**src/rtl/sdram_bus_bridge.sv**
```systemverilog
// sdram_bus_bridge: splits each 32-bit PicoRV32 native-bus access into 32/MEM_W sdram_controller beats.
// Optional macro SDRAM_BUS_BRIDGE_RMW_EN: partial-strobe write beats become read-merge-write.
module sdram_bus_bridge #(
  parameter int MEM_W     = 16,
  parameter int SD_ADDR_W = 22
) (
  input  logic                 clk,
  input  logic                 resetn,
  input  logic                 bus_valid,
  input  logic [31:0]          bus_addr,
  input  logic [31:0]          bus_wdata,
  input  logic [3:0]           bus_wstrb,
  output logic                 bus_ready,
  output logic [31:0]          bus_rdata,
  output logic [SD_ADDR_W-1:0] sd_wr_addr,
  output logic [MEM_W-1:0]     sd_wr_data,
  output logic                 sd_wr_enable,
  output logic [SD_ADDR_W-1:0] sd_rd_addr,
  output logic                 sd_rd_enable,
  input  logic [MEM_W-1:0]     sd_rd_data,
  input  logic                 sd_rd_ready,
  input  logic                 sd_busy
);

  localparam int BEATS = 32 / MEM_W;
  localparam int SB    = MEM_W / 8;
  localparam int SHIFT = (MEM_W == 8) ? 0 : (MEM_W == 16) ? 1 : 2;

`ifdef SDRAM_BUS_BRIDGE_RMW_EN
  localparam bit RMW_EN = 1'b1;
`else
  localparam bit RMW_EN = 1'b0;
`endif

  typedef enum logic [2:0] {
    IDLE,
    ARM,
    REQ,
    WAIT,
    DONE
  } state_t;

  state_t               state_q, state_d;
  logic [1:0]           beat_q, beat_d;
  logic [SD_ADDR_W-1:0] base_q, base_d;
  logic [31:0]          wdata_q, wdata_d;
  logic [3:0]           wstrb_q, wstrb_d;
  logic                 is_write_q, is_write_d;
  logic                 req_rd_q, req_rd_d;
  logic                 rmw_done_q, rmw_done_d;
  logic [MEM_W-1:0]     wr_data_q, wr_data_d;
  logic [31:0]          asm_q, asm_d;
  logic [31:0]          rdata_q, rdata_d;

  logic [SB-1:0]        strb_slice;
  logic [MEM_W-1:0]     wr_lane;
  logic                 last_beat;
  logic                 need_rmw;

  assign strb_slice = wstrb_q[32'(beat_q) * SB +: SB];
  assign wr_lane    = wdata_q[32'(beat_q) * MEM_W +: MEM_W];
  assign last_beat  = (beat_q == 2'(BEATS - 1));
  // A partial beat needs its old contents fetched once before the merged write.
  assign need_rmw   = RMW_EN && (strb_slice != '0) && (strb_slice != '1) && !rmw_done_q;

  assign bus_ready    = (state_q == DONE);
  assign bus_rdata    = rdata_q;
  assign sd_wr_addr   = base_q + SD_ADDR_W'(beat_q);
  assign sd_rd_addr   = base_q + SD_ADDR_W'(beat_q);
  assign sd_wr_data   = wr_data_q;
  assign sd_rd_enable = (state_q == REQ) && req_rd_q;
  assign sd_wr_enable = (state_q == REQ) && !req_rd_q;

  always_comb begin
    state_d    = state_q;
    beat_d     = beat_q;
    base_d     = base_q;
    wdata_d    = wdata_q;
    wstrb_d    = wstrb_q;
    is_write_d = is_write_q;
    req_rd_d   = req_rd_q;
    rmw_done_d = rmw_done_q;
    wr_data_d  = wr_data_q;
    asm_d      = asm_q;
    rdata_d    = rdata_q;

    unique case (state_q)
      IDLE: begin
        if (bus_valid && !bus_ready) begin
          base_d     = SD_ADDR_W'(bus_addr >> SHIFT);
          wdata_d    = bus_wdata;
          wstrb_d    = bus_wstrb;
          is_write_d = |bus_wstrb;
          beat_d     = '0;
          rmw_done_d = 1'b0;
          state_d    = ARM;
        end
      end

      ARM: begin
        if (is_write_q && strb_slice == '0) begin
          if (last_beat) begin
            state_d = DONE;
          end else begin
            beat_d = beat_q + 2'd1;
          end
        end else if (!sd_busy) begin
          req_rd_d = !is_write_q || need_rmw;
          if (is_write_q && !rmw_done_q) begin
            wr_data_d = wr_lane;
          end
          state_d = REQ;
        end
      end

      REQ: begin
        if (sd_busy) begin
          state_d = WAIT;
        end
      end

      WAIT: begin
        if (req_rd_q) begin
          if (sd_rd_ready) begin
            if (is_write_q) begin
              // Merge read-back bytes under the strobes, then return to ARM for the write.
              for (int i = 0; i < SB; i++) begin
                wr_data_d[i*8 +: 8] = strb_slice[i] ? wr_lane[i*8 +: 8] : sd_rd_data[i*8 +: 8];
              end
              rmw_done_d = 1'b1;
              state_d    = ARM;
            end else begin
              asm_d[32'(beat_q) * MEM_W +: MEM_W] = sd_rd_data;
              if (last_beat) begin
                rdata_d = asm_d;
                state_d = DONE;
              end else begin
                beat_d  = beat_q + 2'd1;
                state_d = ARM;
              end
            end
          end
        end else if (!sd_busy) begin
          rmw_done_d = 1'b0;
          if (last_beat) begin
            state_d = DONE;
          end else begin
            beat_d  = beat_q + 2'd1;
            state_d = ARM;
          end
        end
      end

      DONE: begin
        state_d = IDLE;
      end

      default: begin
        state_d = IDLE;
      end
    endcase
  end

  always_ff @(posedge clk) begin
    if (!resetn) begin
      state_q    <= IDLE;
      beat_q     <= '0;
      base_q     <= '0;
      wdata_q    <= '0;
      wstrb_q    <= '0;
      is_write_q <= 1'b0;
      req_rd_q   <= 1'b0;
      rmw_done_q <= 1'b0;
      wr_data_q  <= '0;
      asm_q      <= '0;
      rdata_q    <= '0;
    end else begin
      state_q    <= state_d;
      beat_q     <= beat_d;
      base_q     <= base_d;
      wdata_q    <= wdata_d;
      wstrb_q    <= wstrb_d;
      is_write_q <= is_write_d;
      req_rd_q   <= req_rd_d;
      rmw_done_q <= rmw_done_d;
      wr_data_q  <= wr_data_d;
      asm_q      <= asm_d;
      rdata_q    <= rdata_d;
    end
  end

endmodule

```
**config.mk**
```make
export PLATFORM = ihp-sg13g2
export DESIGN_NAME = sdram_bus_bridge
export DESIGN_NICKNAME = d
export VERILOG_FILES = /design/src/rtl/sdram_bus_bridge.sv
export SDC_FILE = /design/constraint.sdc
export NUM_CORES = 1
export LEC_CHECK = 0
export ABC_AREA = 1
export ABC_CLOCK_PERIOD_IN_PS = 3100
export BUFFER_PORTS_ARGS = -buffer_cell sg13g2_buf_4
export CORE_MARGIN = 35
export CORE_UTILIZATION = 47
export CTS_BUF_LIST = sg13g2_buf_16
export DETAILED_ROUTE_END_ITERATION = 8
export PLACE_DENSITY_LB_ADDON = 0.12
export SKIP_LAST_GASP = 1
export SLEW_MARGIN = 30
export SYNTH_ARGS = -nofsm -noshare
export SYNTH_HDL_FRONTEND = slang
export SYNTH_SLANG_ARGS = --single-unit
export TNS_END_PERCENT = 1
```
**constraint.sdc**
```tcl
create_clock -name clk -period 3.1 [get_ports clk]
set_clock_uncertainty 0.2 [all_clocks]
set_input_delay 0.62 -clock clk [delete_from_list [all_inputs] [get_ports clk]]
set_output_delay 0.62 -clock clk [all_outputs]
set_load 0.05 [all_outputs]
```
## After elaboration in Yosys (flattened, before gate mapping)

Index checks and enable logic that the tools add are counted.

- Equality and inequality tests: 20
- Reductions and logical operators: 23
- Muxes and demuxes: 35
- Bitwise gates (word level): 3
- Add/sub/neg operators: 3
- Shifts and indexed selects: 4

Operator list:

| cell | count |
|---|---|
| $mux W16 | 6 |
| $neg A6 Y34 | 1 |
| $shift A16 B34 Y32 const A | 1 |
| $shiftx A16 B34 Y32 | 1 |
| $bwmux W32 | 1 |
| $pmux W16 S2 | 1 |
| $shiftx A32 B7 Y16 | 1 |
| $mux W3 | 10 |
| $add A22 B2 Y22 | 1 |
| $ne A2 B2 Y1 const B | 9 |
| $ne A3 B3 Y1 const B | 6 |
| $mux W8 | 2 |
| $mux W2 | 7 |
| $pmux W3 S4 | 1 |
| $reduce_and A6 Y1 | 2 |
| $reduce_and A5 Y1 | 2 |
| $reduce_and A7 Y1 | 1 |
| $eq A3 B2 Y1 const B | 2 |
| $pmux W2 S3 | 1 |
| $logic_and A1 B1 Y1 | 5 |
| $mux W1 | 5 |
| $logic_not A1 Y1 | 4 |
| $reduce_and A4 Y1 | 1 |
| $reduce_bool A2 Y1 | 2 |
| other kinds (13) | 15 |

- Flip-flop bits (word level): 146
- Input bits: 89
- Output and inout port bits: 95
- Word-level logic and storage cells: 99

## Depth between registers and ports, before layout

Gate-level depths: netlist of run 1.

- Depth in word-level cells: 6
- Depth in mapped cells: 14
- Mapped depth without buffers: 13

## Least setup slack after synthesis of run 1

OpenSTA, ideal clock, no wires.

- Path type: register to output
- Start: register beat_q[0]
- End: output sd_wr_addr[20]
- Buffers on the path: 1
- Arrival: 2.494 ns
- Data required time: 2.280 ns
- Slack: -0.214 ns
- Cell stages (with the launch flop): 13
- Cells stage by stage: dfrbpq_1 > nand2_2 > o21ai_1 > nand4_1 > nor3_2 > nand4_1 > nor3_2 > nand3_1 > nor3_2 > nand3_1 > nor3_2 > xnor2_1 > buf_1

- Cells in the longest elaborated chain, start to end: 1

Ends and longest elaborated chain:

| item | RTL line | source |
|---|---|---|
| start, declared | 44 | `logic [1:0] beat_q, beat_d;` |
| start signal, assigned | 179 | `beat_q <= beat_d;` |
| $add A22 B2 Y22 | n/a |  |
| end, declared | 15 | `output logic [SD_ADDR_W-1:0] sd_wr_addr,` |

No other way between the ends.

## Worst setup path after layout of run 1

- Start: register beat_q[0]
- End: output sd_rd_addr[20]

- Cells in the longest elaborated chain, start to end: 1

Ends and longest elaborated chain:

| item | RTL line | source |
|---|---|---|
| $add A22 B2 Y22 | 69 | `assign sd_rd_addr = base_q + SD_ADDR_W'(beat_q);` |
| end, declared | 18 | `output logic [SD_ADDR_W-1:0] sd_rd_addr,` |

No other way between the ends.

==> metrics.yaml, run 1 <==
critical_path:
  critPathSlowestCell: "dfrbpq_2"
  regToRegSetupSlack_ns: 0.92
  cpMostUsedCell: "nor3_2"
  critical_path_buf_inv_count: 2
  cp_data_required_time_ns: 2.28
  worst_setup_path_end_kind: "output port"
  max_stage_delay_ns: 0.20
  crit_path_max_fanout: 4
  crit_family: "simple AND/OR/NAND/NOR gates"
  startpoint_type: "register"
  worst-endpoint-arrival_ns: 2.11
  path_cells: "nand2_2, o21ai_1, nand4_1, nor3_2, nand4_1, nor3_2, nand3_1, nor3_2, nand3_1, buf_4, nor3_2, xnor2_1, buf_4"
  critical_path_class: "register to output port"
clocking:
  clock-sinks: 130
  cts_tree: "done"
  insertion_delay_ns: 0.28
  clockBufferDepth: 3
  clk_pin_slew_ns: 0.02
  cts.htree.levels: 5
  clk_root_buffer_cell: "buf_16"
  cts_buffers: 49
  cts-hold-fix-buffers: 0
layout:
  drive_above_1_share_pct: 20.7
  num_antenna_cells: 0
  post_layout_nonfiller_instances: 1134
  nNetsFinal: 1223
  area_growth_pct: 50.1
die:
  die_area_um2: 51700
  start_util_pct: 49.0
  die_w_um: 227
  n_tap_cell: 0
  num_rows: 40
  die_height_um: 227
  ioPinCount: 184
  core_um2: 23700
synth:
  synth_comb_area_leader: "compound AO/OA/AOI/OAI gates"
  ys_types: 21
  synth-seq-area-share_pct: 54.8
  synth_compound_area_share_pct: 22.1
  netlist_instances: 767
  ys_ff_latch: 130
  synth_area_um2: 11600
  synth-xor-area-share_pct: 1.62
  synth-simple-area-share_pct: 11.0
  avgSynthCellArea_um2: 15.2
  synthMuxAreaShare_pct: 0
  synth-warning-count: 1
placed_design:
  place_ws_ns: 0.0807
  hpwlAfterDp_um: 23500
  portBuffers: 173
  placed_cells: 1072
  place_congestion: 0.565
run:
  maxCapViolCount: 0
power:
  leakage_nw: 535
  p_total_mw: 7.43
  ir_worst_vdd_mv: 10.8
  p_per_area_nw_per_um2: 426
detailed_routing:
  ant_nets: 0
  num_vias: 5942
  firstDrtPassIters: 5
  routed_wl_um: 29200
  drtIter0Drc: 259
  wl_metal4_um: 510
  wire_per_inst_um: 25.8
  wl_metal3_um: 13500
  wl_metal2_um: 15200
  drc: 0
  vias_per_cell: 5.24
grt:
  grt_pass1_wl_um: 43200
  antenna_found_initial: 0
  overflow: 0
  grt_max_degree: 17
  track_usage_pct: 7.42
  grt_pass1_vias: 6083
sta:
  hold_slack_ns: 0.0870
  drv_slew: 0
  grt_setup_unrepaired: "true"
  drv_fanout: 1
  tns_ns: 0
  hold_violations: 0
  setup_viol: 0
  fmax_mhz: 341
  fin_crit_ns: 2.93
  final.setup.worst_slack_ns: 0.168
  min_period_over_period_pct: 94.6
  tightest_slew_ns: 0.352
  maxSlewHeadroom_pct: 86.0
min_path:
  hold_path.class: "register to register"
outcome:
  status: "finished with violations"
  violations: "fanout limit"
## flip-flops by register name, indices dropped and copies added, names as in the netlist
signal / flops
state_q: 3
wstrb_q: 4
req_rd_q: 1
is_write_q: 1
asm_q: 16
rmw_done_q: 1
sd_wr_data: 16
bus_rdata: 32
base_q: 22
beat_q: 2
wdata_q: 32
## path summary, 6_finish.rpt
| kind | cells after the start | endpoint | startpoint |
|---|---|---|---|
| setup / recovery | 13 | sd_rd_addr[20] | beat_q[0]$_SDFFE_PN0P_ |
| hold / removal | 2 | bus_rdata[29]$_SDFFE_PN0P_ | bus_rdata[29]$_SDFFE_PN0P_ |
| setup reg to reg | 15 | sd_wr_data[12]$_SDFFE_PN0P_ | beat_q[0]$_SDFFE_PN0P_ |
| hold reg to reg | 2 | bus_rdata[29]$_SDFFE_PN0P_ | bus_rdata[29]$_SDFFE_PN0P_ |
## worst register-to-register path, stage by stage (launching register included)
cell and delay [ns]:
dfrbpq_2 0.19, buf_1 0.07, nor2_1 0.19, buf_1 0.22, a22oi_1 0.11, inv_1 0.09, nor3_1 0.07, inv_1 0.06
nor2_1 0.05, inv_1 0.05, nand4_1 0.09, inv_1 0.11, buf_1 0.19, buf_1 0.20, o21ai_1 0.08, a21oi_1 0.09
## cells by family after synthesis
kind of cell | after synthesis
AOI/OAI and AO/OA | 270
buffers and inverters | 199
and+or+nand+nor | 154
DFF | 130
xor gates and xnor gates | 13
other | 1
## power breakdown
part           internal (mW)  switching (mW)  total (mW)
registers               2.69           0.117        2.81
clock network           2.29           0.746        3.03
logic                  0.541            1.05        1.59
total                   5.52            1.91        7.43
## cell usage after synthesis
master | n | area (um^2)
xnor2_1 | 12 | 174
nand3_1 | 7 | 63.5
buf_1 | 71 | 515
tiehi | 1 | 7.26
a221oi_1 | 17 | 247
nor2b_1 | 8 | 72.6
inv_1 | 128 | 697
nor3_1 | 23 | 209
nand2_1 | 31 | 225
and2_1 | 2 | 18.1
nor2_1 | 57 | 414
xor2_1 | 1 | 14.5
and3_1 | 1 | 12.7
a22oi_1 | 18 | 195
dfrbpq_1 | 130 | 6370
nand4_1 | 4 | 43.5
nand2_2 | 1 | 10.9
a21oi_1 | 116 | 1050
o21ai_1 | 119 | 1080
nand2b_1 | 16 | 145
nor3_2 | 4 | 65.3
## final cells by class
cell class | instances | area (um^2)
clock inverters | 2 | 10.9
inverters | 128 | 697
repair buffers | 258 | 3160
tie cells | 130 | 943
fillers | 1108 | 6280
flip-flops and latches | 130 | 6370
clock buffers | 49 | 2220
multi-input cells | 437 | 4050
## layer usage
metal   global-route usage [%]  part of all wire (%)
Metal2                    17.8                    52
Metal3                    12.4                    46
Metal4                       0                   1.7
Metal5                       0                  0.14
## layout by cell type (no fill, tap or decap)
cell type	n
nor3_1	23
nand3_1	7
xor2_1	1
nand2_1	30
nand4_1	4
nor3_2	4
and2_1	2
a22oi_1	18
a21oi_1	116
buf_16	49
nand2_2	2
nor2_2	2
nor2b_1	8
buf_4	172
xnor2_1	12
nor2_1	55
dfrbpq_1	127
buf_2	1
buf_8	2
buf_1	83
o21ai_1	119
tiehi	130
inv_1	130
nand2b_1	16
a221oi_1	17
and3_1	1
dfrbpq_2	3
## timing repair
item / CTS / global route
setup buffers: 6 / 5
endpoints found under the setup margin: 10 / 8
resized for setup: 6 / 2
pin swaps: 11 / 11
## metrics by stage
| step | instance area, um^2 | util (%) |
|---|---|---|
| after floorplan | 12600 | - |
| after global placement | 15100 | 63.6 |
| after detailed placement | 15100 | 63.6 |
| after CTS | 17400 | 73.3 |
| after global routing | 17500 | 73.6 |
| final | 17500 | 73.6 |
No activity file was read; power rests on OpenSTA's default activity.
==> run 2: changes to the inputs <==
--- a/config.mk
+++ b/config.mk
@@ -13,6 +13,7 @@
 export CTS_BUF_LIST = sg13g2_buf_16
 export DETAILED_ROUTE_END_ITERATION = 8
 export PLACE_DENSITY_LB_ADDON = 0.12
+export SETUP_SLACK_MARGIN = 0.3
 export SKIP_LAST_GASP = 1
 export SLEW_MARGIN = 30
 export SYNTH_ARGS = -nofsm -noshare
==> metrics.yaml, run 2 (synthesis gave the netlist of run 1 again) <==
die:
  core_um2: 23700  # unchanged
  n_tap_cell: 0  # unchanged
  ioPinCount: 184  # unchanged
  die_height_um: 227  # unchanged
  num_rows: 40  # unchanged
  start_util_pct: 49.0  # unchanged
  die_w_um: 227  # unchanged
  die_area_um2: 51700  # unchanged
clocking:
  clk_pin_slew_ns: 0.02  # about the same
  clock-sinks: 130  # unchanged
  insertion_delay_ns: 0.28  # about the same
  clockBufferDepth: 3  # unchanged
  cts_tree: "done"  # unchanged
  cts.htree.levels: 5  # unchanged
  cts_buffers: 49  # unchanged
  clk_root_buffer_cell: "buf_16"  # unchanged
grt:
  grtUsagemetal4_pct: 0  # unchanged
  grt_pass1_wl_um: 43400  # was 43200 um
  antenna_found_initial: 0  # unchanged
  busiest_layer: "Metal2"  # unchanged
  grt_use_metal2_pct: 18.0  # was 17.8%
  grt_pass1_vias: 6117  # was 6083
  grtUsagemetal3_pct: 12.4  # about the same
  overflow: 0  # unchanged
  track_usage_pct: 7.47  # was 7.42%
  grt_max_degree: 17  # unchanged
detailed_routing:
  drtIter0Drc: 244  # was 259
  drc: 0  # unchanged
  routed_wl_um: 29400  # was 29200 um
  firstDrtPassIters: 4  # was 5
  ant_nets: 0  # unchanged
  num_vias: 5944  # was 5942
  wire_per_inst_um: 25.9  # was 25.8 um
  vias_per_cell: 5.23  # was 5.24
critical_path:
  crit_path_max_fanout: 3  # was 4
  critPathSlowestCell: "dfrbpq_2"  # unchanged
  worst-endpoint-arrival_ns: 2.11  # about the same
  path_cells: "nand2_2, o21ai_1, nand4_1, nor3_2, nand4_1, nor3_2, nand3_1, nor3_2, nand3_1, buf_4, nor3_2, xnor2_1, buf_4"  # unchanged
  cp_data_required_time_ns: 2.28  # about the same
  startpoint_type: "register"  # unchanged
  critical_path_class: "register to output port"  # unchanged
  cpMostUsedCell: "nor3_2"  # unchanged
  worst_setup_path_end_kind: "output port"  # unchanged
  max_stage_delay_ns: 0.19  # was 0.20 ns
sta:
  drv_fanout: 1  # unchanged
  grt_setup_unrepaired: "true"  # unchanged
  tightest_slew_ns: 0.339  # was 0.352 ns
  tns_ns: 0  # unchanged
  hold_slack_ns: 0.0870  # about the same
  maxSlewHeadroom_pct: 86.5  # was 86.0%
  final.setup.worst_slack_ns: 0.171  # was 0.168 ns
  fmax_mhz: 341  # about the same
  setup_viol: 0  # unchanged
  min_period_over_period_pct: 94.5  # was 94.6%
  hold_violations: 0  # unchanged
  drv_slew: 0  # unchanged
  fin_crit_ns: 2.93  # about the same
placed_design:
  hpwlAfterDp_um: 23500  # unchanged
  place_congestion: 0.565  # unchanged
  portBuffers: 173  # unchanged
  place_ws_ns: 0.0807  # unchanged
layout:
  num_antenna_cells: 0  # unchanged
  layout_commonest_cell: "buf_4"  # unchanged
  area_growth_pct: 50.2  # was 50.1%
  nNetsFinal: 1225  # was 1223
  drive_above_1_share_pct: 20.8  # was 20.7%
  final_cell_mix: "172 x buf_4, 130 x inv_1, 130 x tiehi, 126 x dfrbpq_1, 119 x o21ai_1"  # was 172 x buf_4, 130 x inv_1, 130 x tiehi, 127 x dfrbpq_1, 119 x o21ai_1
  nFillCells: 1109  # was 1108
min_path:
  hold_path.class: "register to register"  # unchanged
run:
  maxCapViolCount: 0  # unchanged
power:
  p_total_mw: 7.44  # was 7.43 mW
  p_per_area_nw_per_um2: 426  # about the same
  ir_worst_vdd_mv: 10.8  # about the same
  leakage_nw: 534  # was 535 nW
outcome:
  status: "finished with violations"  # unchanged
  violations: "fanout limit"  # unchanged
## run 2: cell types whose count changed in the layout (fill, tap and decap cells not counted)
| cell | delta |
|---|---|
| dfrbpq_1 | -1 |
| buf_1 | +2 |
| dfrbpq_2 | +1 |
## run 2: worst paths after layout
| path | from | end | slack (ns) | cells past startpoint |
|---|---|---|---|---|
| setup / recovery | base_q[0]$_SDFFE_PN0P_ | sd_rd_addr[20] | 0.17 | 13 |
| hold / removal | bus_rdata[29]$_SDFFE_PN0P_ | bus_rdata[29]$_SDFFE_PN0P_ | 0.09 | 2 |
| setup reg to reg | beat_q[1]$_SDFFE_PN0P_ | sd_wr_data[12]$_SDFFE_PN0P_ | 0.88 | 15 |
| hold reg to reg | bus_rdata[29]$_SDFFE_PN0P_ | bus_rdata[29]$_SDFFE_PN0P_ | 0.09 | 2 |
## run 2: layout make-up
cell class              count  area [um^2]  area share, %
inverters                 128          697           3.99
multi-input cells         437         4050           23.2
tie cells                 130          943           5.40
flip-flops and latches    130         6380           36.5
clock buffers              49         2220           12.7
repair buffers            260         3170           18.1
clock inverters             2         10.9         0.0623
## run 2: worst max-delay path: cells and delay by family, from the launching register on
family          cells  cell delay [ns]
compound gates      1             0.15
flops               1             0.19
simple gates        9             1.08
buf+inv             2             0.26
xor+xnor            1             0.14
## run 2: repair_timing
action                     CTS  global route
setup buffers               10             3
hold buffers                 0             0
resized for setup            8             1
setup endpoints to repair   14            16
pin swaps                   12            11
## run 2: stage by stage
step           utilization [%]  area, um^2  instances
3_5_place_dp              63.6       15100       1072
5_1_grt                   73.6       17500       1136
2_1_floorplan                -       12600        896
6_report                  73.6       17500       1136
3_3_place_gp              63.6       15100       1072
4_1_cts                   73.5       17400       1133
## run 2: layer usage
layer	vias to the layer above	wire, um
Metal1	3239	-
Metal4	10	399
Metal3	96	13500
Metal5	-	42
Metal2	2599	15500
## run 2: where the power goes
| part | switching (mW) | internal, mW |
|---|---|---|
| registers | 0.116 | 2.69 |
| logic | 1.06 | 0.542 |
| clock network | 0.748 | 2.29 |
| total | 1.92 | 5.52 |
==> run 3: changes to the inputs <==
--- a/config.mk
+++ b/config.mk
@@ -13,6 +13,7 @@
 export CTS_BUF_LIST = sg13g2_buf_16
 export DETAILED_ROUTE_END_ITERATION = 8
 export PLACE_DENSITY_LB_ADDON = 0.12
+export REMOVE_ABC_BUFFERS = 1
 export SETUP_SLACK_MARGIN = 0.3
 export SKIP_LAST_GASP = 1
 export SLEW_MARGIN = 30
==> metrics.yaml, run 3 (synthesis gave the netlist of run 1 again) <==
detailed_routing:
  wl_metal2_um: 15100  # was 15500 um
  wl_metal4_um: 463  # was 399 um
  wl_metal3_um: 13500  # about the same
  num_vias: 5950  # was 5944
  drtIter0Drc: 222  # was 244
  firstDrtPassIters: 4  # unchanged
  wire_per_inst_um: 25.2  # was 25.9 um
  routed_wl_um: 29100  # was 29400 um
  ant_nets: 0  # unchanged
  vias_per_cell: 5.15  # was 5.23
  drc: 0  # unchanged
layout:
  area_growth_pct: 51.6  # was 50.2%
  layout_commonest_cell: "buf_4"  # unchanged
  post_layout_nonfiller_instances: 1155  # was 1136
  final_cell_mix: "169 x buf_4, 130 x inv_1, 130 x tiehi, 126 x dfrbpq_1, 119 x o21ai_1"  # was 172 x buf_4, 130 x inv_1, 130 x tiehi, 126 x dfrbpq_1, 119 x o21ai_1
  drive_above_1_share_pct: 21.0  # was 20.8%
  nNetsFinal: 1244  # was 1225
  multi_input_area_um2: 4050  # about the same
  nFillCells: 1085  # was 1109
  regArea_um2: 6380  # unchanged
  num_antenna_cells: 0  # unchanged
sta:
  fmax_mhz: 305  # was 341 MHz
  maxSlewHeadroom_pct: 80.5  # was 86.5%
  tightest_slew_ns: 0.489  # was 0.339 ns
  grt_setup_unrepaired: "true"  # unchanged
  hold_violations: 0  # unchanged
  setup_viol: 8  # was 0
  final.setup.worst_slack_ns: -0.178  # was 0.171 ns
  hold_slack_ns: 0.0863  # was 0.0870 ns
  drv_fanout: 1  # unchanged
  drv_slew: 0  # unchanged
  min_period_over_period_pct: 106  # was 94.5%
  fin_crit_ns: 3.28  # was 2.93 ns
  tns_ns: -0.831  # was 0 ns
clocking:
  cts.htree.levels: 5  # unchanged
  clk_pin_slew_ns: 0.02  # about the same
  cts_buffers: 49  # unchanged
  clock-sinks: 130  # unchanged
  clockBufferDepth: 3  # unchanged
  cts_tree: "done"  # unchanged
  insertion_delay_ns: 0.28  # about the same
  clk_root_buffer_cell: "buf_16"  # unchanged
grt:
  overflow: 0  # unchanged
  busiest_layer: "Metal2"  # unchanged
  grt_max_degree: 17  # unchanged
  antenna_found_initial: 0  # unchanged
  grt_pass1_wl_um: 42900  # was 43400 um
  grt_use_metal2_pct: 17.5  # was 18.0%
  track_usage_pct: 7.33  # was 7.47%
  grt_pass1_vias: 6117  # unchanged
  grtUsagemetal4_pct: 0.0498  # was 0%
  grtUsagemetal3_pct: 12.3  # was 12.4%
placed_design:
  placed_cells: 1072  # unchanged
  hpwlAfterDp_um: 22700  # was 23500 um
  place_congestion: 0.555  # was 0.565
  portBuffers: 173  # unchanged
die:
  start_util_pct: 49.0  # unchanged
  core_um2: 23700  # unchanged
  ioPinCount: 184  # unchanged
  die_height_um: 227  # unchanged
  die_w_um: 227  # unchanged
  n_tap_cell: 0  # unchanged
  die_area_um2: 51700  # unchanged
  num_rows: 40  # unchanged
outcome:
  status: "finished with violations"  # unchanged
  violations: "fanout limit, setup timing"  # was fanout limit
run:
  maxCapViolCount: 0  # unchanged
critical_path:
  critical_path_class: "register to output port"  # unchanged
  crit_path_max_fanout: 2  # was 3
  cp_data_required_time_ns: 2.28  # about the same
  worst-endpoint-arrival_ns: 2.46  # was 2.11 ns
  startpoint_type: "register"  # unchanged
  worst_setup_path_end_kind: "output port"  # unchanged
power:
  leakage_nw: 528  # was 534 nW
  p_per_area_nw_per_um2: 422  # was 426 nW/um^2
  ir_worst_vdd_mv: 5.08  # was 10.8 mV
min_path:
  hold_path.class: "register to register"  # unchanged
-- run 3: changes by cell type in the layout (fill, tap and decap cells not counted), moves of 2 or more --
cell | before | now
buf_4 | 172 | 169
buf_8 | 2 | 4
buf_2 | 1 | 9
buf_1 | 85 | 97
-- run 3: cell type report --
cell class	count	area share, %
clock inverter	2	0.0617
sequential	130	36.2
clock buffer	49	12.6
inverter	128	3.95
timing repair buffer	279	18.9
tie	130	5.35
multi-input combinational	437	23.0
-- run 3: through the flow --
stage	worst slack (ns)	area [um^2]	util (%)	total power [mW]
2_1_floorplan	-0.863	12100	-	3.76
3_3_place_gp	0.0898	15100	63.6	4.37
3_5_place_dp	-0.0404	15100	63.6	4.39
4_1_cts	-0.0511	17600	74.1	7.46
5_1_grt	-0.344	17600	74.3	7.70
6_report	-0.178	17600	74.3	7.44
-- run 3: path summary, 6_finish.rpt --
check        depth (start not counted)                          to  slack [ns]                  startpoint
min reg2reg                          2  bus_rdata[22]$_SDFFE_PN0P_        0.09  bus_rdata[22]$_SDFFE_PN0P_
min                                  2  bus_rdata[22]$_SDFFE_PN0P_        0.09  bus_rdata[22]$_SDFFE_PN0P_
max                                 25               sd_rd_addr[6]       -0.18      base_q[0]$_SDFFE_PN0P_
max reg2reg                         13  bus_rdata[16]$_SDFFE_PN0P_        0.83     state_q[2]$_SDFFE_PN0P_
-- run 3: layer usage --
metal / up-vias / share of wire, %
Metal1: 3277 / -
Metal2: 2597 / 52
Metal3: 74 / 46
Metal4: 2 / 1.6
Metal5: - / 0.20
-- run 3: worst max-delay path, stage by stage, from the launching register on --
cell	delay, ns
dfrbpq_2	0.18
nand2_2	0.05
o21ai_1	0.13
nand4_1	0.15
buf_1	0.11
buf_1	0.07
buf_1	0.06
buf_1	0.06
buf_1	0.06
buf_1	0.07
buf_1	0.07
buf_2	0.07
buf_2	0.07
buf_2	0.07
buf_1	0.07
buf_1	0.07
buf_2	0.07
buf_2	0.07
buf_2	0.07
buf_1	0.07
buf_1	0.07
buf_1	0.06
buf_2	0.08
o21ai_1	0.08
and2_2	0.14
buf_8	0.10
-- run 3: timing repair --
action                                 4_1_cts  5_1_grt
setup endpoints to repair                   18       22
setup buffers                               29        3
hold buffers                                 0        0
endpoints found under the hold margin        0        0
pin swaps                                   10        6
gates resized for setup                      9        8
-- run 3: where the power goes --
part | switching, mW | internal, mW
Sequential | 0.112 | 2.69
Combinational | 1.05 | 0.556
Clock | 0.739 | 2.29
Total | 1.90 | 5.53
